**src/rtl/ic_fill_pkg.sv**
```systemverilog
// Shared types and packed-word field layout for the instruction-cache fill engine.
package ic_fill_pkg;

    typedef enum logic [1:0] {
        ST_IDLE = 2'd0,
        ST_REQ  = 2'd1,
        ST_FILL = 2'd2,
        ST_DONE = 2'd3
    } fill_state_e;

    localparam int INS_MSB    = 38;
    localparam int INS_LSB    = 9;
    localparam int IDX_MSB    = 8;
    localparam int IDX_LSB    = 1;
    localparam int VLD_BIT    = 0;
    localparam int FILL_LEN_W = 8;

    function automatic logic [FILL_LEN_W-1:0] fill_len(input logic is_int,
                                                       input int   isa_depth,
                                                       input int   int_depth);
        return is_int ? FILL_LEN_W'(int_depth) : FILL_LEN_W'(isa_depth);
    endfunction

endpackage

```
**src/rtl/ic_fill_engine_if.sv**
```systemverilog
// Bus bundle between the fill engine (master) and cache / DDR / FIFO environment (slave).
interface ic_fill_engine_if #(
    parameter int DDR_ADDR_WIDTH = 28,
    parameter int ISA_WIDTH      = 30,
    parameter int IC_ADDR_WIDTH  = 7
);
    logic                      miss_req;
    logic [DDR_ADDR_WIDTH-1:0] miss_addr;
    logic                      miss_is_int;
    logic                      busy;
    logic                      ins_read_req;
    logic [DDR_ADDR_WIDTH-1:0] ins_read_addr;
    logic [7:0]                ins_read_len;
    logic                      ins_reading;
    logic [ISA_WIDTH+8:0]      fifo_dout;
    logic                      fifo_empty;
    logic                      fifo_rd_en;
    logic                      cache_we;
    logic [IC_ADDR_WIDTH-1:0]  cache_waddr;
    logic [ISA_WIDTH-1:0]      cache_wdata;
    logic                      fill_done;
    logic                      seq_err;
    logic                      timeout_err;

    modport master (
        input  miss_req, miss_addr, miss_is_int, ins_reading, fifo_dout, fifo_empty,
        output busy, ins_read_req, ins_read_addr, ins_read_len, fifo_rd_en,
               cache_we, cache_waddr, cache_wdata, fill_done, seq_err, timeout_err
    );

    modport slave (
        output miss_req, miss_addr, miss_is_int, ins_reading, fifo_dout, fifo_empty,
        input  busy, ins_read_req, ins_read_addr, ins_read_len, fifo_rd_en,
               cache_we, cache_waddr, cache_wdata, fill_done, seq_err, timeout_err
    );
endinterface

```
**src/rtl/ic_fill_unpack.sv**
```systemverilog
// Splits a packed FIFO word into instruction, sequence index and valid flag.
module ic_fill_unpack
    import ic_fill_pkg::*;
#(
    parameter int ISA_WIDTH = 30
) (
    input  logic [ISA_WIDTH+8:0] word,
    output logic [ISA_WIDTH-1:0] ins,
    output logic [7:0]           idx,
    output logic                 valid
);
    assign ins   = word[INS_MSB:INS_LSB];
    assign idx   = word[IDX_MSB:IDX_LSB];
    assign valid = word[VLD_BIT];
endmodule

```
**src/rtl/ic_fill_engine.sv**
```systemverilog
// Instruction-cache refill sequencer: burst request, FIFO unpack, cache write, completion.
// Optional watchdog enabled by defining IC_FILL_TIMEOUT_EN.
module ic_fill_engine
    import ic_fill_pkg::*;
#(
    parameter int DDR_ADDR_WIDTH = 28,
    parameter int ISA_WIDTH      = 30,
    parameter int ISA_DEPTH      = 72,
    parameter int INT_INS_DEPTH  = 27,
    parameter int IC_ADDR_WIDTH  = 7,
    parameter int TIMEOUT_CYCLES = 4096
) (
    input logic               clk,
    input logic               rst,
    ic_fill_engine_if.master  bus
);
    if ((IC_ADDR_WIDTH > FILL_LEN_W) || ((1 << IC_ADDR_WIDTH) < ISA_DEPTH) ||
        (ISA_DEPTH > 255) || (INT_INS_DEPTH > 255) ||
        (TIMEOUT_CYCLES < 1) || (TIMEOUT_CYCLES > 65536)) begin : g_bad_cfg
        $error("ic_fill_engine: inconsistent parameter set");
    end

    fill_state_e               state_q, state_d;
    logic                      busy_q, busy_d;
    logic                      req_q, req_d;
    logic [DDR_ADDR_WIDTH-1:0] addr_q, addr_d;
    logic [FILL_LEN_W-1:0]     len_q, len_d;
    logic [FILL_LEN_W-1:0]     word_cnt_q, word_cnt_d;
    logic                      rd_pending_q, rd_pending_d;
    logic                      cache_we_q, cache_we_d;
    logic [IC_ADDR_WIDTH-1:0]  waddr_q, waddr_d;
    logic [ISA_WIDTH-1:0]      wdata_q, wdata_d;
    logic                      fill_done_q, fill_done_d;
    logic                      seq_err_q, seq_err_d;
    logic                      timeout_err_q, timeout_err_d;
    logic                      fifo_rd_en;
    logic                      wr_evt;
    logic                      wd_expired;

    logic [ISA_WIDTH-1:0] ins;
    logic [7:0]           idx;
    logic                 valid;

    ic_fill_unpack #(.ISA_WIDTH(ISA_WIDTH)) u_unpack (
        .word  (bus.fifo_dout),
        .ins   (ins),
        .idx   (idx),
        .valid (valid)
    );

    // A popped word is presented one cycle after its pop; invalid words are skipped.
    assign wr_evt = (state_q == ST_FILL) && rd_pending_q && valid;

`ifdef IC_FILL_TIMEOUT_EN
    logic [15:0] wd_q, wd_d;
    logic        wd_active, wd_progress;

    always_comb begin
        wd_active   = (state_q == ST_REQ) || (state_q == ST_FILL);
        wd_progress = ((state_q == ST_REQ) && bus.ins_reading) || wr_evt;
        wd_expired  = wd_active && !wd_progress && (wd_q == 16'(TIMEOUT_CYCLES - 1));
        wd_d        = 16'd0;
        if (wd_active && !wd_progress) begin
            wd_d = wd_q + 16'd1;
        end
    end

    always_ff @(posedge clk) begin
        if (rst) wd_q <= 16'd0;
        else     wd_q <= wd_d;
    end
`else
    assign wd_expired = 1'b0;
`endif

    always_ff @(posedge clk) begin
        if (rst) begin
            state_q       <= ST_IDLE;
            busy_q        <= 1'b0;
            req_q         <= 1'b0;
            addr_q        <= '0;
            len_q         <= '0;
            word_cnt_q    <= '0;
            rd_pending_q  <= 1'b0;
            cache_we_q    <= 1'b0;
            waddr_q       <= '0;
            wdata_q       <= '0;
            fill_done_q   <= 1'b0;
            seq_err_q     <= 1'b0;
            timeout_err_q <= 1'b0;
        end else begin
            state_q       <= state_d;
            busy_q        <= busy_d;
            req_q         <= req_d;
            addr_q        <= addr_d;
            len_q         <= len_d;
            word_cnt_q    <= word_cnt_d;
            rd_pending_q  <= rd_pending_d;
            cache_we_q    <= cache_we_d;
            waddr_q       <= waddr_d;
            wdata_q       <= wdata_d;
            fill_done_q   <= fill_done_d;
            seq_err_q     <= seq_err_d;
            timeout_err_q <= timeout_err_d;
        end
    end

    always_comb begin
        state_d = state_q;
        case (state_q)
            ST_IDLE: if (bus.miss_req)            state_d = ST_REQ;
            ST_REQ:  if (bus.ins_reading)         state_d = ST_FILL;
            ST_FILL: if (word_cnt_q == len_q)     state_d = ST_DONE;
            default:                              state_d = ST_IDLE;
        endcase
        if (wd_expired) state_d = ST_DONE;
    end

    // Pops in IDLE discard stale data; in FILL the in-flight word is counted so no over-read.
    always_comb begin
        fifo_rd_en = 1'b0;
        if (!rst && !bus.fifo_empty) begin
            case (state_q)
                ST_IDLE: fifo_rd_en = 1'b1;
                ST_FILL: fifo_rd_en = ({1'b0, word_cnt_q} + {8'd0, rd_pending_q}) < {1'b0, len_q};
                default: fifo_rd_en = 1'b0;
            endcase
        end
    end

    always_comb begin
        busy_d        = (state_d != ST_IDLE);
        req_d         = (state_d == ST_REQ);
        fill_done_d   = (state_d == ST_DONE);
        rd_pending_d  = fifo_rd_en;
        addr_d        = addr_q;
        len_d         = len_q;
        word_cnt_d    = word_cnt_q;
        cache_we_d    = 1'b0;
        waddr_d       = waddr_q;
        wdata_d       = wdata_q;
        seq_err_d     = seq_err_q;
        timeout_err_d = timeout_err_q | wd_expired;

        if ((state_q == ST_IDLE) && bus.miss_req) begin
            addr_d     = bus.miss_addr;
            len_d      = fill_len(bus.miss_is_int, ISA_DEPTH, INT_INS_DEPTH);
            word_cnt_d = '0;
        end

        // The write slot comes from word_cnt even when the carried index disagrees.
        if (wr_evt) begin
            cache_we_d = 1'b1;
            waddr_d    = word_cnt_q[IC_ADDR_WIDTH-1:0];
            wdata_d    = ins;
            word_cnt_d = word_cnt_q + 8'd1;
            if (idx != word_cnt_q) seq_err_d = 1'b1;
        end
    end

    assign bus.busy          = busy_q;
    assign bus.ins_read_req  = req_q;
    assign bus.ins_read_addr = addr_q;
    assign bus.ins_read_len  = len_q;
    assign bus.fifo_rd_en    = fifo_rd_en;
    assign bus.cache_we      = cache_we_q;
    assign bus.cache_waddr   = waddr_q;
    assign bus.cache_wdata   = wdata_q;
    assign bus.fill_done     = fill_done_q;
    assign bus.seq_err       = seq_err_q;
    assign bus.timeout_err   = timeout_err_q;

endmodule

```
**src/flat_wrapper.sv**
```systemverilog
// flat-port wrapper written by rule: the top's interface ports become plain ports
module ic_fill_engine_flat import ic_fill_pkg::*;
#(
    parameter int DDR_ADDR_WIDTH = 28,
    parameter int ISA_WIDTH      = 30,
    parameter int ISA_DEPTH      = 72,
    parameter int INT_INS_DEPTH  = 27,
    parameter int IC_ADDR_WIDTH  = 7,
    parameter int TIMEOUT_CYCLES = 4096
)
  (clk, rst, bus_miss_req, bus_miss_addr, bus_miss_is_int, bus_ins_reading, bus_fifo_dout, bus_fifo_empty, bus_busy, bus_ins_read_req, bus_ins_read_addr, bus_ins_read_len, bus_fifo_rd_en, bus_cache_we, bus_cache_waddr, bus_cache_wdata, bus_fill_done, bus_seq_err, bus_timeout_err);
  ic_fill_engine_if #(.DDR_ADDR_WIDTH(DDR_ADDR_WIDTH), .ISA_WIDTH(ISA_WIDTH), .IC_ADDR_WIDTH(IC_ADDR_WIDTH)) bus_i ();
  input logic clk;
  input logic rst;
  input wire logic [$bits(bus_i.miss_req)-1:0] bus_miss_req;
  input wire logic [$bits(bus_i.miss_addr)-1:0] bus_miss_addr;
  input wire logic [$bits(bus_i.miss_is_int)-1:0] bus_miss_is_int;
  input wire logic [$bits(bus_i.ins_reading)-1:0] bus_ins_reading;
  input wire logic [$bits(bus_i.fifo_dout)-1:0] bus_fifo_dout;
  input wire logic [$bits(bus_i.fifo_empty)-1:0] bus_fifo_empty;
  output wire logic [$bits(bus_i.busy)-1:0] bus_busy;
  output wire logic [$bits(bus_i.ins_read_req)-1:0] bus_ins_read_req;
  output wire logic [$bits(bus_i.ins_read_addr)-1:0] bus_ins_read_addr;
  output wire logic [$bits(bus_i.ins_read_len)-1:0] bus_ins_read_len;
  output wire logic [$bits(bus_i.fifo_rd_en)-1:0] bus_fifo_rd_en;
  output wire logic [$bits(bus_i.cache_we)-1:0] bus_cache_we;
  output wire logic [$bits(bus_i.cache_waddr)-1:0] bus_cache_waddr;
  output wire logic [$bits(bus_i.cache_wdata)-1:0] bus_cache_wdata;
  output wire logic [$bits(bus_i.fill_done)-1:0] bus_fill_done;
  output wire logic [$bits(bus_i.seq_err)-1:0] bus_seq_err;
  output wire logic [$bits(bus_i.timeout_err)-1:0] bus_timeout_err;
  assign bus_i.miss_req = bus_miss_req;
  assign bus_i.miss_addr = bus_miss_addr;
  assign bus_i.miss_is_int = bus_miss_is_int;
  assign bus_i.ins_reading = bus_ins_reading;
  assign bus_i.fifo_dout = bus_fifo_dout;
  assign bus_i.fifo_empty = bus_fifo_empty;
  assign bus_busy = bus_i.busy;
  assign bus_ins_read_req = bus_i.ins_read_req;
  assign bus_ins_read_addr = bus_i.ins_read_addr;
  assign bus_ins_read_len = bus_i.ins_read_len;
  assign bus_fifo_rd_en = bus_i.fifo_rd_en;
  assign bus_cache_we = bus_i.cache_we;
  assign bus_cache_waddr = bus_i.cache_waddr;
  assign bus_cache_wdata = bus_i.cache_wdata;
  assign bus_fill_done = bus_i.fill_done;
  assign bus_seq_err = bus_i.seq_err;
  assign bus_timeout_err = bus_i.timeout_err;
  ic_fill_engine #(.DDR_ADDR_WIDTH(DDR_ADDR_WIDTH), .ISA_WIDTH(ISA_WIDTH), .ISA_DEPTH(ISA_DEPTH), .INT_INS_DEPTH(INT_INS_DEPTH), .IC_ADDR_WIDTH(IC_ADDR_WIDTH), .TIMEOUT_CYCLES(TIMEOUT_CYCLES)) u_core (.clk(clk), .rst(rst), .bus(bus_i));
endmodule
```
**config.mk**
```make
export PLATFORM = ihp-sg13g2
export DESIGN_NAME = ic_fill_engine_flat
export DESIGN_NICKNAME = d
export VERILOG_FILES = /design/src/rtl/ic_fill_pkg.sv /design/src/rtl/ic_fill_engine_if.sv /design/src/rtl/ic_fill_unpack.sv /design/src/rtl/ic_fill_engine.sv /design/src/flat_wrapper.sv
export SDC_FILE = /design/constraint.sdc
export NUM_CORES = 1
export LEC_CHECK = 0
export BUFFER_PORTS_ARGS = -buffer_cell sg13g2_buf_2
export CAP_MARGIN = 20
export CORE_UTILIZATION = 45
export DETAILED_ROUTE_END_ITERATION = 8
export HOLD_SLACK_MARGIN = 0.1
export MAX_ROUTING_LAYER = Metal4
export PLACE_DENSITY = 0.69
export SYNTH_ARGS = -nofsm -noshare
export SYNTH_HDL_FRONTEND = slang
export SYNTH_HIERARCHICAL = 1
export SYNTH_SLANG_ARGS = --single-unit
```
**constraint.sdc**
```tcl
create_clock -name clk -period 1.85 [get_ports clk]
set_clock_uncertainty 0.05 [all_clocks]
set_input_delay 0.37 -clock clk [delete_from_list [all_inputs] [get_ports clk]]
set_output_delay 0.37 -clock clk [all_outputs]
set_load 0.02 [all_outputs]
```
**ihp-sg13g2_excerpts/config.mk**
```make
# From ihp-sg13g2/config.mk (excerpt)
# A value set with ?= is a default, which the design's own settings replace.
export DONT_USE_CELLS += \
sg13g2_lgcp_1 \
sg13g2_sighold \
sg13g2_slgcp_1 \
sg13g2_dfrbp_2
export MIN_ROUTING_LAYER    ?= Metal2
export MAX_ROUTING_LAYER    ?= Metal5
```
**ihp-sg13g2_excerpts/tech.lef**
```lef
# From ihp-sg13g2/lef/sg13g2_tech.lef (excerpt)
LAYER Metal2
  TYPE ROUTING ;
  DIRECTION VERTICAL ;
  PITCH 0.48 ;
  WIDTH 0.20 ;
END Metal2
LAYER Metal3
  TYPE ROUTING ;
  DIRECTION HORIZONTAL ;
  PITCH 0.42 ;
  WIDTH 0.20 ;
END Metal3
LAYER Metal4
  TYPE ROUTING ;
  DIRECTION VERTICAL ;
  PITCH 0.48 ;
  WIDTH 0.20 ;
END Metal4
LAYER Metal5
  TYPE ROUTING ;
  DIRECTION HORIZONTAL ;
  PITCH 0.42 ;
  WIDTH 0.20 ;
END Metal5
# From ihp-sg13g2/lef/sg13g2_stdcell.lef (excerpt)
SITE CoreSite
  CLASS CORE ;
  SIZE 0.48 BY 3.78 ;
END CoreSite
```
**ihp-sg13g2_excerpts/setRC.tcl**
```tcl
# From ihp-sg13g2/setRC.tcl (excerpt)
# kohm/um and pF/um, for estimates until the routed wires are extracted.
set_layer_rc -layer Metal2 -resistance 2.53519E-03 -capacitance 1.69121E-04
set_layer_rc -layer Metal3 -resistance 1.54329E-03 -capacitance 1.82832E-04
set_layer_rc -layer Metal4 -resistance 6.31424E-04 -capacitance 1.66454E-04
set_layer_rc -layer Metal5 -resistance 6.84051E-04 -capacitance 8.57431E-05
set_wire_rc -signal -resistance 2.07259E-03 -capacitance 1.73072E-04
set_wire_rc -clock -resistance 2.48603E-03 -capacitance 1.44812E-04
```
**ihp-sg13g2_excerpts/cells.lib**
```liberty
/* Excerpt of the cell library that the flow read, with its values unchanged. It holds, for a
   selection of cell families, the type with the most instances after synthesis of run 1. Some cells
   of the worst setup path after synthesis of run 1 are included. Some of that path's arcs have
   their delay table, with only the index points near the path's slews and loads. Where several
   tables fit an arc's edges, the slowest sets its delay; tables that set no delay on this path are
   left out. Everything else is left out. */
/* ihp-sg13g2/lib/sg13g2_stdcell_typ_1p20V_25C.lib */
library (sg13g2_stdcell_typ_1p20V_25C) {
  delay_model : table_lookup;
  capacitive_load_unit (1,pf);
  leakage_power_unit : "1pW";
  time_unit : "1ns";
  voltage_unit : "1V";
  input_threshold_pct_fall : 50;
  input_threshold_pct_rise : 50;
  nom_temperature : 25;
  nom_voltage : 1.2;
  output_threshold_pct_fall : 50;
  output_threshold_pct_rise : 50;
  slew_lower_threshold_pct_fall : 20;
  slew_lower_threshold_pct_rise : 20;
  slew_upper_threshold_pct_fall : 80;
  slew_upper_threshold_pct_rise : 80;
  operating_conditions (sg13g2_stdcell_typ_1p20V_25C) {
    process : 1;
    temperature : 25;
    voltage : 1.2;
  }
  lu_table_template (TIMING_DELAY_7x7ds1) {
    variable_1 : input_net_transition;
    variable_2 : total_output_net_capacitance;
  }
  cell (sg13g2_a21o_1) {
    area : 12.7008;
    pin (X) {
      direction : "output";
      function : "((A1*A2)+B1)";
      max_capacitance : 0.3;
      timing () {
        related_pin : "B1";
        timing_sense : positive_unate;
        timing_type : combinational;
        when : "(A1 * !A2)";
        cell_fall (TIMING_DELAY_7x7ds1) {
          index_1 ("0.0186, 0.0966");
          index_2 ("0.001, 0.0234");
          values ( \
            "0.0901402, 0.154753", \
            "0.12255, 0.187535" \
          );
        }
      }
    }
    pin (A1) {
      direction : "input";
      capacitance : 0.00271758;
    }
    pin (A2) {
      direction : "input";
      capacitance : 0.00280734;
    }
    pin (B1) {
      direction : "input";
      capacitance : 0.00263163;
    }
  }
  cell (sg13g2_a21oi_1) {
    area : 9.072;
    cell_leakage_power : 114.477;
    pin (Y) {
      direction : "output";
      function : "!((A1*A2)+B1)";
      max_capacitance : 0.3;
    }
    pin (A1) {
      direction : "input";
      capacitance : 0.00301392;
    }
    pin (A2) {
      direction : "input";
      capacitance : 0.00304949;
    }
    pin (B1) {
      direction : "input";
      capacitance : 0.00287829;
    }
  }
  cell (sg13g2_buf_1) {
    area : 7.2576;
    cell_leakage_power : 110.317;
    pin (X) {
      direction : "output";
      function : "A";
      max_capacitance : 0.3;
      timing () {
        related_pin : "A";
        timing_sense : positive_unate;
        timing_type : combinational;
        cell_fall (TIMING_DELAY_7x7ds1) {
          index_1 ("0.0186, 0.0966");
          index_2 ("0.001, 0.0234, 0.039");
          values ( \
            "0.0526983, 0.107891, 0.142774", \
            "0.0854813, 0.142136, 0.177085" \
          );
        }
      }
    }
    pin (A) {
      direction : "input";
      capacitance : 0.00226339;
    }
  }
  cell (sg13g2_dfrbpq_1) {
    area : 48.9888;
    cell_leakage_power : 510.516;
    pin (Q) {
      direction : "output";
      function : "IQ";
      max_capacitance : 0.3;
    }
    pin (CLK) {
      direction : "input";
      capacitance : 0.00276968;
    }
    pin (D) {
      direction : "input";
      capacitance : 0.00141962;
    }
    pin (RESET_B) {
      direction : "input";
      capacitance : 0.00508666;
    }
    ff (IQ,IQN) {
      clear : "RESET_B'";
      clocked_on : "CLK";
      next_state : "D";
    }
  }
  cell (sg13g2_nand2_1) {
    area : 7.2576;
    cell_leakage_power : 81.2456;
    pin (Y) {
      direction : "output";
      function : "!(A*B)";
      max_capacitance : 0.3;
      timing () {
        related_pin : "A";
        timing_sense : negative_unate;
        timing_type : combinational;
        cell_fall (TIMING_DELAY_7x7ds1) {
          index_1 ("0.0966, 0.174");
          index_2 ("0.001, 0.0234");
          values ( \
            "0.0529312, 0.165599", \
            "0.0657727, 0.201198" \
          );
        }
      }
    }
    pin (A) {
      direction : "input";
      capacitance : 0.00288593;
    }
    pin (B) {
      direction : "input";
      capacitance : 0.00297812;
    }
  }
  cell (sg13g2_o21ai_1) {
    area : 9.072;
    pin (Y) {
      direction : "output";
      function : "!((A1+A2)*B1)";
      max_capacitance : 0.3;
      timing () {
        related_pin : "A1";
        timing_sense : negative_unate;
        timing_type : combinational;
        cell_rise (TIMING_DELAY_7x7ds1) {
          index_1 ("0.0186, 0.0966");
          index_2 ("0.001, 0.0234");
          values ( \
            "0.0668415, 0.223627", \
            "0.0953483, 0.256032" \
          );
        }
      }
    }
    pin (A1) {
      direction : "input";
      capacitance : 0.00337155;
    }
    pin (A2) {
      direction : "input";
      capacitance : 0.0033406;
    }
    pin (B1) {
      direction : "input";
      capacitance : 0.00320963;
    }
  }
}
```
; ---- Word level (Yosys, flattened, before mapping)
; Index checks and enable logic that the tools add are counted.
[totals]
output_inout_bits = 80
elab_cells = 41
regBits = 89
[op_classes]
n_eq_ne = 6
n_reduce_logical = 10
n_addsub = 2
n_lt_le_gt_ge = 1
n_mux = 10
[ops]
columns = operator, count
row1 = 8-bit 2-to-1 mux, 2
row2 = 8-bit by 1-bit adder with 9-bit output, 1
row3 = 9-bit by 8-bit less-than comparator with 1-bit output, 1
row4 = 8-bit by 1-bit adder with 8-bit output (second input constant), 1
row5 = 8-bit == test, 1
row6 = 8-bit != test, 1
row7 = 7-bit 2-to-1 mux, 1
row8 = 2-bit 2-to-1 mux, 3
row9 = 2-bit one-hot mux with 3 select lines, 1
row10 = 2-bit by 1-bit == test with 1-bit output (second input constant), 2
row11 = 2-bit == test (second input constant), 2
row12 = 1-bit logical AND, 4
row13 = 2-bit nonzero test, 2
row14 = 1-bit zero test, 2
row15 = 2-bit zero test, 1
row16 = 1-bit 2-to-1 mux, 2
row17 = 1-bit one-hot mux with 2 select lines, 1
row18 = 2-bit AND reduction, 1

; ---- Logic depth before layout (Yosys ltp)
; Gate-level depths: netlist of run 1.
[depth]
ltp_word = 4
depth_mapped = 7

; ---- By module
; Netlist of run 1, hierarchy kept.
[modules_own_cells]
columns = mod, instances, cells_per_inst, area_each_um2
row1 = ic_fill_engine, 1, 422, 7074.3
row2 = ic_fill_unpack, 1, 39, 283.0

; ---- Worst setup path before layout of run 1
; Ideal clock, no wire load.
[synth_path]
path_type = input -> output
startpoint = input port rst
endpoint = output port bus_fifo_rd_en
path_stages = 5
arrival_ps = 1003
n_path_buf = 1
setup_slack_ps = 427
path_cell_list = buf_1 -> nor3_1 -> nand2_1 -> a21o_1 -> o21ai_1
[synth_via]
elab_chain_len = 3
[synth_lines]
columns = element, line
row1 = from (decl), flat_wrapper.sv:14  ; input logic rst;
row2 = 1-bit zero test, ic_fill_engine.sv:122  ; if (!rst && !bus.fifo_empty) begin
row3 = 1-bit logical AND, ic_fill_engine.sv:122
row4 = 1-bit 2-to-1 mux, ic_fill_engine.sv:122
row5 = to (decl), flat_wrapper.sv:25  ; output wire logic [$bits(bus_i.fifo_rd_en)-1:0] bus_fifo_rd_en;
; Every way passes these cells.

; ---- Worst setup path after layout of run 1
[layout_path]
startpoint = register u_core.word_cnt_q[2]
endpoint = output port bus_fifo_rd_en
[layout_via]
elab_chain_len = 4
[layout_lines]
columns = element, line
row1 = from (decl), ic_fill_engine.sv:28  ; logic [FILL_LEN_W-1:0] word_cnt_q, word_cnt_d;
row2 = from (signal assigned), ic_fill_engine.sv:97  ; word_cnt_q <= word_cnt_d;
row3 = 8-bit by 1-bit adder with 9-bit output, ic_fill_engine.sv:125  ; ST_FILL: fifo_rd_en = ({1'b0, word_cnt_q} + {8'd0, rd_pending_q}) < {1'b0, len_q};
row4 = 9-bit by 8-bit less-than comparator with 1-bit output, ic_fill_engine.sv:125
row5 = 1-bit one-hot mux with 2 select lines, ic_fill_engine.sv:123  ; case (state_q)
row6 = 1-bit 2-to-1 mux, ic_fill_engine.sv:122
; Every way passes these cells.

; ---- Cells and area after synthesis of run 1, for the excerpt's cell types
[synth_cells_by_type]
columns = lib_cell, count, total_area_um2
row1 = nand2_1, 135, 979.8
row2 = a21oi_1, 87, 789.3
row3 = dfrbpq_1, 84, 4115.1
row4 = buf_1, 60, 435.5
row5 = o21ai_1, 13, 117.9
row6 = a21o_1, 2, 25.4
row7 = types not in the excerpt (24), 80, 894.5
row8 = all cells, 461, 7357.4

; ---- Slew, load and delay along the worst setup path after synthesis of run 1
; Ideal clock, no wire load.
[synth_launch]
path_type = input -> output
input_arrival_ns = 0.3700
[synth_arcs]
columns = lib_cell, arc, edge_in_out, in_slew_ns, load_cap_pF, cell_delay_ns, out_arrival_ns
row1 = buf_1, A->X, fall->fall, 0.0000, 0.0254, 0.1041, 0.4741
row2 = nor3_1, B->Y, fall->rise, 0.0855, 0.0061, 0.1386, 0.6127
row3 = nand2_1, A->Y, rise->fall, 0.1195, 0.0026, 0.0651, 0.6778
row4 = a21o_1, B1->X, fall->fall, 0.0459, 0.0066, 0.1176, 0.7954
row5 = o21ai_1, A1->Y, fall->rise, 0.0381, 0.0200, 0.2078, 1.0032
[synth_capture]
arrival_ns = 1.0032
required_time_ns = 1.4300
setup_slack_ns = 0.4268

==> run metrics, run 1 <==
status=finished with violations; violated checks=max-fanout violations; P&R area growth vs syn=27.7%; top cells by area, synth=dfrbpq_1 56%, nand2_1 13%, a21oi_1 11%, buf_1 5.9%, o21ai_1 1.6%; GRT Util Overall=between 10% and 20%; delay-heaviest family, CP=compound AO/OA/AOI/OAI gates; top cell type's share of synthesized area=a little under three fifths; Clock Sink Count=84; GR Util Metal3=around 11%; final WL=roughly 15000 um; fin cells=~700; multiplexer area fraction after synthesis=0%; #FFs+latches synth=84; DP Area=0.00894 sq mm; Nets=750; Synth cell types=30; Die ar.=approximately 0.027 sq mm; P per Cell Area=between 400 and 500 mW/mm^2; worst min path class=primary input to flop; Buf/Inv on CP=1; router iterations before antenna repair=4; CTS clk-pin slew, worst paths=~0.030 ns; Avg WL per Cell=22.2 um; TNS Setup=0 ns; cell internal pwr=approximately 3.3 mW; yosys warns=5; Crit path largest cell delay=~0.24 ns; die height=163 um; first-pass GRT wire length=23100 um; Final setup viols=0; most numerous cell in the Yosys netlist=nand2_1; number of port buffers=148; total number of vias=~3500; post-synth top area cell=dfrbpq_1; CP Data Required Time=~1.4 ns; CP max stage cell=and4_2; XOR/XNOR share of the synthesized area=1.78%; switch share=roughly 17%; share of power burned in the clock network=about 29%; Setup Buffers After CTS=0; initial antenna violation count=0; Fin Hold WS=0.157 ns; initial DRC count=around 140; Detail Route Antenna Nets=0; worst skew pair latency=between 0.3 and 0.4 ns; Sw Pwr=0.688 mW; Peak VDD IR=~9.7 mV; Detailed Place HPWL=roughly 12000 um; CTS buffer count=17; Worst-Margin Slew=~0.35 ns; Seq pwr share=63.8%; busiest layer in global routing=Metal2; top post-synthesis cells by count=135 x nand2_1, 87 x a21oi_1, 84 x dfrbpq_1; Main synth FF type=dfrbpq_1; Metal2 usage=a little over a fifth; fraction of layout cells with a size suffix above 1=approximately a quarter; Core Area=0.0159 sq mm; Max clock buf depth=2; mean post-synth cell area=16.0 sq um; # diodes=0; TritonCTS clock tree=done; Arr. time, crit path=about 1.3 ns; worst rel slew slack=between 80% and 90%; most used cell along the critical path=o21ai_1; grt total ovfl=0; final instance area=about 0.0094 sq mm; CTS H-tree lvls=4; CP Capture Type=primary output; Seq/Total Area, Yosys=between 50% and 60%; CTS root buf=buf_4; I/O pin cnt=roughly 150; Combinational Power Share=7.5%; RSZ-0062 raised after global routing=no; # rows=33; routed vias/inst=5.03; GP Congestion=around 0.65; startpoint types=flop; Compound-Gate Fraction of Synth Area=approximately 13%; LEAKAGE=around 450 nW; synthesized-area fraction occupied by and/or/nand/nor cells=19.4%; mapped cell area=0.00736 sq mm; largest family of logic cells by synthesized area=simple AND/OR/NAND/NOR gates; max-fanout violation count=1; Tcrit/Tclk final=a little over nine tenths; post-route minimum period=1.74 ns; Max-Cap Viols=0; Hold Violations, Final=0; FMAX=roughly 0.58 GHz; r2r setup slk=~0.42 ns; GR Util Metal4=0%; Cells after Synth=approximately 460; Inst Count DP=about 660; Tapcells=0; crit path cell chain=and4_2 > a21oi_1 > o21ai_1 > a21o_1 > o21ai_1 > buf_2; largest net degree at the start of global routing=17; filler cell count=around 890; Final Max Slew Viols=0; die width=between 150 and 200 um; Initial Util=about 46%; total power=4.02 mW; vias in the first global route=3500; critical path type=flop to primary output; DRC=0; worst-path maximum fanout=5
==> layer usage <==
metal | part of all wire, % | up-vias | wire length, um
Metal5 | 0 | - | 0
Metal4 | 2.4 | 0 | 361
Metal3 | 38 | 63 | 5750
Metal2 | 60 | 1507 | 9130
Metal1 | - | 1887 | -
==> timing repair <==
item,4_1_cts,5_1_grt
setup endpoints to repair,0,1
hold buffers,0,0
gates resized for setup,0,2
==> state kept, by name, summed over array words and instances, names as in the netlist, 2 cells and up <==
signal                    flops
u_core/bus.cache_wdata       30
u_core/bus.ins_read_len       3
u_core/state_q                2
u_core/bus.cache_waddr        7
u_core/word_cnt_q             8
u_core/bus.ins_read_addr     28
==> final cells by class <==
cell class                      count  area [sq um]  share of cell area, %
Inverter                            7          38.1                  0.405
Sequential cell                    84          4120                   43.8
Tie cell                           88           639                   6.80
Clock buffer                       17           392                   4.17
Timing Repair Buffer              187          1650                   17.5
Clock inverter                     12          65.3                  0.695
Multi-Input combinational cell    292          2500                   26.6
==> power by group through the flow <==
stage	clock [mW]	sequential, mW	combinational (mW)
2_1_floorplan	0	2.62	0.152
3_3_place_gp	0	2.59	0.298
3_5_place_dp	0	2.59	0.302
4_1_cts	1.19	2.56	0.303
5_1_grt	1.28	2.57	0.335
6_report	1.15	2.56	0.303
==> per-stage QoR <==
step	setup slack (ns)	util [%]
after global routing	0.0255	59.2
after detailed placement	0.337	56.3
after floorplan	0.427	-
after global placement	0.402	56.3
final	0.112	59.2
after CTS	0.0382	59.2
==> final timing paths <==
check,start,endpoint,depth (start not counted)
min,bus_miss_addr[25],u_core/bus.ins_read_addr[25],3
max,u_core/word_cnt_q[2],bus_fifo_rd_en,6
min reg2reg,u_core/bus.cache_wdata[25],u_core/bus.cache_wdata[25],2
max reg2reg,u_core/state_q[1],u_core/bus.cache_waddr[6],6
==> kinds of logic after synthesis <==
logic type                Yosys count
buffers and inverters              83
DFF                                84
other                               2
AOI/OAI and AO/OA                 103
xor gates and xnor gates            9
and+or+nand+nor                   180
==> worst register-to-register path, delay by kind of cell (launching register included) <==
kind / cells / stage delay [ns]
AO/OA/AOI/OAI: 1 / 0.08
buffers and inverters: 2 / 0.42
flip-flops: 1 / 0.23
AND/OR/NAND/NOR: 3 / 0.53
==> cells in the final DEF, fill, tap and decap left out, types with 6 or more instances in the layout <==
cell type | netlist | final
tiehi | 1 | 84
inv_1 | 7 | 19
nand2_1 | 135 | 135
buf_1 | 60 | 35
dfrbpq_1 | 84 | 83
xnor2_1 | 8 | 8
buf_8 | 4 | 17
a21oi_1 | 87 | 87
nor2_1 | 8 | 8
nand4_1 | 6 | 6
o21ai_1 | 13 | 13
buf_2 | 8 | 151
No activity file was read; power rests on OpenSTA's default activity.
==> inputs of run 2 (changes only) <==
--- a/config.mk
+++ b/config.mk
@@ -5,6 +5,7 @@
 export SDC_FILE = /design/constraint.sdc
 export NUM_CORES = 1
 export LEC_CHECK = 0
+export ABC_AREA = 1
 export BUFFER_PORTS_ARGS = -buffer_cell sg13g2_buf_2
 export CAP_MARGIN = 20
 export CORE_UTILIZATION = 45
==> run 2 against run 1 <==
Effect of this change: the run still ends with max-fanout violations unresolved; count of clock-buffer cells in the layout stayed put; flip-flop and latch count stayed put; critical endpoint unchanged; register-to-register slack better by 0.14 ns; cell count is 3.9% higher; critical path type unchanged; critical path depth is 2 higher; wire length is 1.4% higher; largest cell class unchanged.
==> run metrics, run 2 <==
Arr. time, crit path=1.35 ns (+0.03 ns); total number of vias=3557 (+2.9%); top cells by area, synth=dfrbpq_1 57%, a21oi_1 9.9%, o21ai_1 8.4%, inv_1 6.3%, buf_1 5.4%; GR Util Metal4=0.138% (+0.14 points); Final setup viols=0 (unchanged); Final Max Slew Viols=0 (unchanged); Seq/Total Area, Yosys=56.6% (+0.63 points); die width=162 um (-0.44%); CTS H-tree lvls=4 (unchanged); TritonCTS clock tree=done; Peak VDD IR=9.05 mV (-6.5%); worst skew pair latency=0.33 ns (about the same); number of port buffers=148 (unchanged); Worst-Margin Slew=0.199 ns (-0.149 ns); most frequent cells in the layout=150 x buf_2, 95 x inv_1, 84 x tiehi; I/O pin cnt=153 (unchanged); fraction of layout cells with a size suffix above 1=26.3% (+1.0 points); status=finished with violations; Nets=777 (+3.6%); CTS root buf=buf_4; startpoint types=flop; routed vias/inst=4.98 (-1.0%); fin cells=714 (+3.9%); DRC=0 (unchanged); Core Area=0.0158 sq mm (-0.38%); # rows=33 (unchanged); P&R area growth vs syn=30.7%; CTS buffer count=17 (unchanged); Synth cell types=28 (-6.7%); post-synth top area cell=dfrbpq_1; worst min path class=primary input to flop; worst rel slew slack=92.0% (+5.9 points); FMAX=0.564 GHz (-2.1%); commonest non-fill, non-tap cell in the layout=buf_2; post-route minimum period=1.77 ns (+0.0364 ns); Cells after Synth=478 (+3.7%); Inst Count DP=680 (+3.3%); GP Congestion=0.693 (+5.9%); Main synth FF type=dfrbpq_1; CP Data Required Time=1.43 ns (about the same); Initial Util=46.0% (-0.34 points); mapped cell area=0.00728 sq mm (-1.1%); Max clock buf depth=2 (unchanged); max-fanout violation count=1 (unchanged); crit path cell chain=nand2_2 > nor3_2 > nand4_1 > nand2_1 > nand2_1 > nand2_1 > a21oi_1 > buf_2; most used cell along the critical path=nand2_1; GR Util Metal3=11.3% (+0.52 points); largest net degree at the start of global routing=17 (unchanged); filler cell count=888 (-0.45%); max reg flops=30 (unchanged); Max-Cap Viols=0 (unchanged); Detail Route Antenna Nets=0 (unchanged); grt total ovfl=0 (unchanged); Avg WL per Cell=21.6 um (-2.4%); top cell type's share of synthesized area=56.6% (+0.63 points); Crit path largest cell delay=0.21 ns (-0.03 ns); die height=162 um (-0.44%); first-pass GRT wire length=23500 um (+1.8%); busiest layer in global routing=Metal2; Die ar.=0.0263 sq mm (-0.87%); final WL=15500 um (+1.4%); router iterations before antenna repair=5 (+1); LEAKAGE=437 nW (-2.2%); #FFs+latches synth=84 (unchanged); top post-synthesis cells by count=84 x dfrbpq_1, 84 x inv_1, 79 x a21oi_1; mean post-synth cell area=15.2 sq um (-4.6%); initial antenna violation count=0 (unchanged); TNS Setup=0 ns (unchanged); P per Cell Area=431 mW/mm^2 (+0.73%); CP Capture Type=primary output; initial DRC count=213 (+54%); Storage cell area=0.00412 sq mm (+0.13%); RSZ-0062 raised after global routing=no; vias in the first global route=3555 (+1.6%); Tcrit/Tclk final=95.9% (+2.0 points); CTS clk-pin slew, worst paths=0.03 ns (about the same); footprint of the multi-input gates=0.00212 sq mm (-15%); critical path type=flop to primary output; CP max stage cell=dfrbpq_2; violated checks=max-fanout violations; Tapcells=0 (unchanged); yosys warns=5 (unchanged); Fin Hold WS=0.129 ns (-0.0284 ns); worst-path maximum fanout=4 (-1); Metal2 usage=21.3% (-0.23 points); Detailed Place HPWL=12500 um (+0.96%); Clock Sink Count=84 (unchanged); GRT Util Overall=11.0% (+0.17 points); Hold Violations, Final=0 (unchanged); # diodes=0 (unchanged)
[run 2: cell types whose count changed in the layout (fill, tap and decap cells not counted), moves of 3 or more]
cell,delta
a21oi_1,-8
dfrbpq_1,-3
dfrbpq_2,+3
inv_1,+76
inv_2,+5
nand2_1,-108
nand2_2,+4
nand2b_1,-3
nand4_1,-4
nor2_1,+17
nor2b_1,-3
o21ai_1,+54
xnor2_1,-5
[run 2: what timing repair did]
| item | CTS | global route |
|---|---|---|
| gates resized for setup | 0 | 5 |
| setup endpoints to repair | 0 | 1 |
| hold buffers | 0 | 0 |
| setup buffers | 0 | 5 |
[run 2: power breakdown]
group | internal (mW) | switching (mW)
sequential | 2.56 | 0.0329
clock | 0.671 | 0.483
combinational | 0.135 | 0.213
total | 3.37 | 0.730
[run 2: area by class of cell]
cell class                 instances  area share, %
multi-input combinational        235           22.2
inverter                          88           5.13
tie                               88           6.71
timing repair buffer             190           17.8
clock inverter                    12          0.687
sequential                        84           43.3
clock buffer                      17           4.12
[run 2: layer usage]
metal / vias to the layer above / wire (um)
Metal2: 1542 / 8780
Metal5: - / 0
Metal1: 1922 / -
Metal3: 93 / 6140
Metal4: 0 / 531
[run 2: through the flow]
step	area (sq um)	worst slack (ns)	total power, mW	utilization [%]
after floorplan	7900	0.494	2.83	-
final	9510	0.0755	4.10	60.2
after global placement	9010	0.428	2.96	57.0
after detailed placement	9010	0.410	2.97	57.0
after global routing	9510	0.00572	4.26	60.2
after CTS	9470	0.0211	4.13	59.9
[run 2: final timing paths]
kind                             startpoint                         end  slack, ns  depth (start not counted)
setup / recovery       u_core/word_cnt_q[0]              bus_fifo_rd_en       0.08                          8
hold / removal                          rst  u_core/bus.ins_read_len[3]       0.13                          2
setup reg to reg        u_core/rd_pending_q   u_core/bus.cache_wdata[3]       0.56                          7
hold reg to reg   u_core/bus.cache_waddr[5]   u_core/bus.cache_waddr[5]       0.23                          2
[run 2: worst max-delay path, delay by kind of cell, from the launching register on]
kind                   cells  cell delay, ns
AOI/OAI and AO/OA          1            0.07
and+or+nand+nor            6            0.63
DFF                        1            0.21
buffers and inverters      1            0.11
[run 2: cell families (layout without fill, tap and decap cells)]
family	after synthesis	in the layout	synth area share, %
buffers and inverters	157	307	14.2
AO/OA/AOI/OAI	149	149	18.7
flip-flops	84	84	56.6
AND/OR/NAND/NOR	81	81	9.43
XOR/XNOR	5	5	0.998
other	2	88	0.200
==> inputs of run 3 (changes only) <==
--- a/config.mk
+++ b/config.mk
@@ -12,8 +12,7 @@
 export DETAILED_ROUTE_END_ITERATION = 8
 export HOLD_SLACK_MARGIN = 0.1
 export MAX_ROUTING_LAYER = Metal4
-export PLACE_DENSITY = 0.69
+export PLACE_DENSITY = 0.7
 export SYNTH_ARGS = -nofsm -noshare
 export SYNTH_HDL_FRONTEND = slang
-export SYNTH_HIERARCHICAL = 1
 export SYNTH_SLANG_ARGS = --single-unit
==> run 3 against run 2 <==
Effect of this change: the run still ends with max-fanout violations unresolved; cell area decreased by 0.88%; combinational power about the same; cell count is 1.8% lower; global-route usage increased by 0.19 points; critical path depth up 2; wire length shrank 3.1%; sequential share of layout area is 0.33 points higher; critical path type unchanged.
==> run metrics, run 3 <==
status=finished with violations; violated checks=max-fanout violations; worst min path class=primary input to flop; #FFs+latches synth=84 (unchanged); die height=160 um (-1.6%); post-synth top area cell=dfrbpq_1; switch share=17.6% (-0.16 points); filler cell count=826 (-7.0%); Tapcells=0 (unchanged); Initial Util=46.5% (+0.45 points); Sw Pwr=0.721 mW (-1.1%); Max clock buf depth=2 (unchanged); critical path type=flop to primary output; max-fanout violation count=1 (unchanged); Cells after Synth=429 (-10%); cell internal pwr=3.37 mW (about the same); I/O pin cnt=153 (unchanged); fraction of layout cells with a size suffix above 1=26.1% (-0.22 points); number of port buffers=148 (unchanged); vias in the first global route=3640 (+2.4%); router iterations before antenna repair=4 (-1); CP Capture Type=primary output; CTS root buf=buf_4; Avg WL per Cell=21.4 um (-1.3%); startpoint types=flop; hold_sp=bus_fifo_dout[26]; Max-Cap Viols=0 (unchanged); Final setup viols=0 (unchanged); GP Congestion=0.715 (+3.2%); final instance area=0.00943 sq mm (-0.88%); CTS clk-pin slew, worst paths=0.04 ns (about the same); routed vias/inst=4.80 (-3.7%); final WL=15000 um (-3.1%); Final Max Slew Viols=0 (unchanged); FMAX=0.588 GHz (+4.3%); worst rel slew slack=92.5% (+0.42 points); P&R area growth vs syn=34.9%; reg-to-reg endpoint=u_core.bus.cache_wdata[15]; mean post-synth cell area=16.3 sq um (+7.0%); die width=160 um (-1.6%); max reg flops=30 (unchanged); most numerous cell in the Yosys netlist=dfrbpq_1; CTS buffer count=17 (unchanged); # rows=32 (-3.0%); Peak VDD IR=8.30 mV (-8.3%); Worst-Margin Slew=0.189 ns (-0.0106 ns); Die ar.=0.0255 sq mm (-3.1%); DRC=0 (unchanged); Combinational Power Share=8.5% (about the same); top cells by area, synth=dfrbpq_1 59%, a21oi_1 9.9%, o21ai_1 9.1%, inv_1 6.4%, nand2_1 2.6%; FF-to-FF Start=u_core.state_q[1]; LEAKAGE=395 nW (-9.6%); Clock Sink Count=84 (unchanged); CTS H-tree lvls=4 (unchanged); Arr. time, crit path=1.28 ns (-0.07 ns); worst-path maximum fanout=6 (+2); TritonCTS clock tree=done; Detail Route Antenna Nets=0 (unchanged); Worst Hold Path EP=u_core.bus.cache_wdata[17]; Core Area=0.0150 sq mm (-4.9%); P per Cell Area=434 mW/mm^2 (+0.69%); largest net degree at the start of global routing=17 (unchanged); GRT Util Overall=11.1% (+0.19 points); FF-to-FF path depth=9 (+2); Hold Path Depth=3 (+1); TNS Setup=0 ns (unchanged); Inst Count DP=672 (-1.2%); Tcrit/Tclk final=92.0% (-4.0 points); top cell type's share of synthesized area=58.9% (+2.3 points); RSZ-0062 raised after global routing=no; mapped cell area=0.00699 sq mm (-3.9%); Seq/Total Area, Yosys=58.9% (+2.3 points); Fin Hold WS=0.148 ns (+0.0198 ns); Hold Violations, Final=0 (unchanged); Seq pwr share=63.4% (about the same); initial DRC count=124 (-42%); r2r setup slk=0.60 ns (+0.04 ns); initial antenna violation count=0 (unchanged); Synth cell types=27 (-3.6%); footprint of the multi-input gates=0.00211 sq mm (-0.34%); CP Data Required Time=1.43 ns (about the same); # diodes=0 (unchanged); most frequent cells in the layout=151 x buf_2, 94 x inv_1, 84 x tiehi; Nets=764 (-1.7%); Setup Buffers After CTS=0 (unchanged); commonest non-fill, non-tap cell in the layout=buf_2; grt total ovfl=0 (unchanged); DP Area=0.00896 sq mm (-0.52%); Main synth FF type=dfrbpq_1; Detailed Place HPWL=12300 um (-1.5%); yosys warns=1 (-4); post-route minimum period=1.70 ns (-0.0732 ns); total number of vias=3364 (-5.4%); # hold bufs at CTS=0 (unchanged); first-pass GRT wire length=23400 um (-0.46%); share of power burned in the clock network=28.1% (about the same); worst skew pair latency=0.33 ns (about the same); fin cells=701 (-1.8%); Storage cell area=0.00412 sq mm (-0.13%); top post-synthesis cells by count=84 x dfrbpq_1, 82 x inv_1, 76 x a21oi_1
## run 3: cell types whose count changed in the layout (fill, tap and decap cells not counted), sizes merged, moves of 3 or more
cell / before / now
inv: 100 / 96
nor3: 7 / 10
o21ai: 67 / 70
nand3: 6 / 2
nor2b: 1 / 4
nand2: 31 / 26
xnor2: 3 / 0
nor2: 28 / 23
xor2: 2 / 8
buf: 207 / 204
## run 3: timing repair
item / 4_1_cts / 5_1_grt
setup endpoints to repair: 0 / 1
hold endpoints to repair: 0 / 0
gates resized for setup: 0 / 2
## run 3: logic make-up after synthesis
kind of cell | share of synthesized area, %
XOR/XNOR | 1.66
buffers and inverters | 10.9
flip-flops | 58.9
AND/OR/NAND/NOR | 8.67
AO/OA/AOI/OAI | 19.7
other | 0.208
## run 3: per-stage QoR
stage / util (%) / setup WS [ns] / power, mW
final: 62.7 / 0.149 / 4.09
after global routing: 62.7 / 0.000369 / 4.24
after CTS: 62.6 / 0.0883 / 4.12
after detailed placement: 59.6 / 0.450 / 2.97
after global placement: 59.6 / 0.480 / 2.96
after floorplan: - / 0.597 / 2.81
## run 3: final cells by class
type                       count  area share, %
clock inverter                12          0.693
tie                           88           6.77
timing repair buffer         187           17.5
sequential                    84           43.7
inverter                      84           4.89
multi-input combinational    229           22.4
clock buffer                  17           4.16
## run 3: worst max path at each step
stage	startpoint	endpoint	slack, ns	depth (start not counted)
5_1_grt	u_core.word_cnt_q[1]	bus_fifo_rd_en	0.0004	10
6_report	u_core.word_cnt_q[1]	bus_fifo_rd_en	0.15	10
3_3_place_gp	u_core.word_cnt_q[0]	bus_fifo_rd_en	0.48	10
2_1_floorplan	u_core.bus.ins_read_len[4]	bus_fifo_rd_en	0.60	10
4_1_cts	u_core.word_cnt_q[0]	bus_fifo_rd_en	0.09	10
3_5_place_dp	u_core.word_cnt_q[0]	bus_fifo_rd_en	0.45	10
## run 3: metal layers
metal   vias up  routed length, um  GRT usage, %
Metal5        -                  0             -
Metal4        0                242        0.0888
Metal3       31               7110          13.4
Metal2     1447               7630          19.3
Metal1     1886                  -             -
## run 3: worst max-delay path, stage by stage, from the launching register on
cell and delay (ns):
dfrbpq_1 0.25, nand2_2 0.12, nor3_2 0.12, nand2_1 0.07, nand2_1 0.04, nand2_1 0.05
nand2_1 0.05, nor2_1 0.04, nor2b_1 0.07, nor2b_1 0.05, buf_2 0.10
## run 3: power by group through the flow
stage | sequential [mW] | combinational, mW | clock [mW]
2_1_floorplan | 2.66 | 0.150 | 0
3_3_place_gp | 2.61 | 0.342 | 0
3_5_place_dp | 2.62 | 0.348 | 0
4_1_cts | 2.59 | 0.350 | 1.18
5_1_grt | 2.60 | 0.390 | 1.26
6_report | 2.59 | 0.350 | 1.15
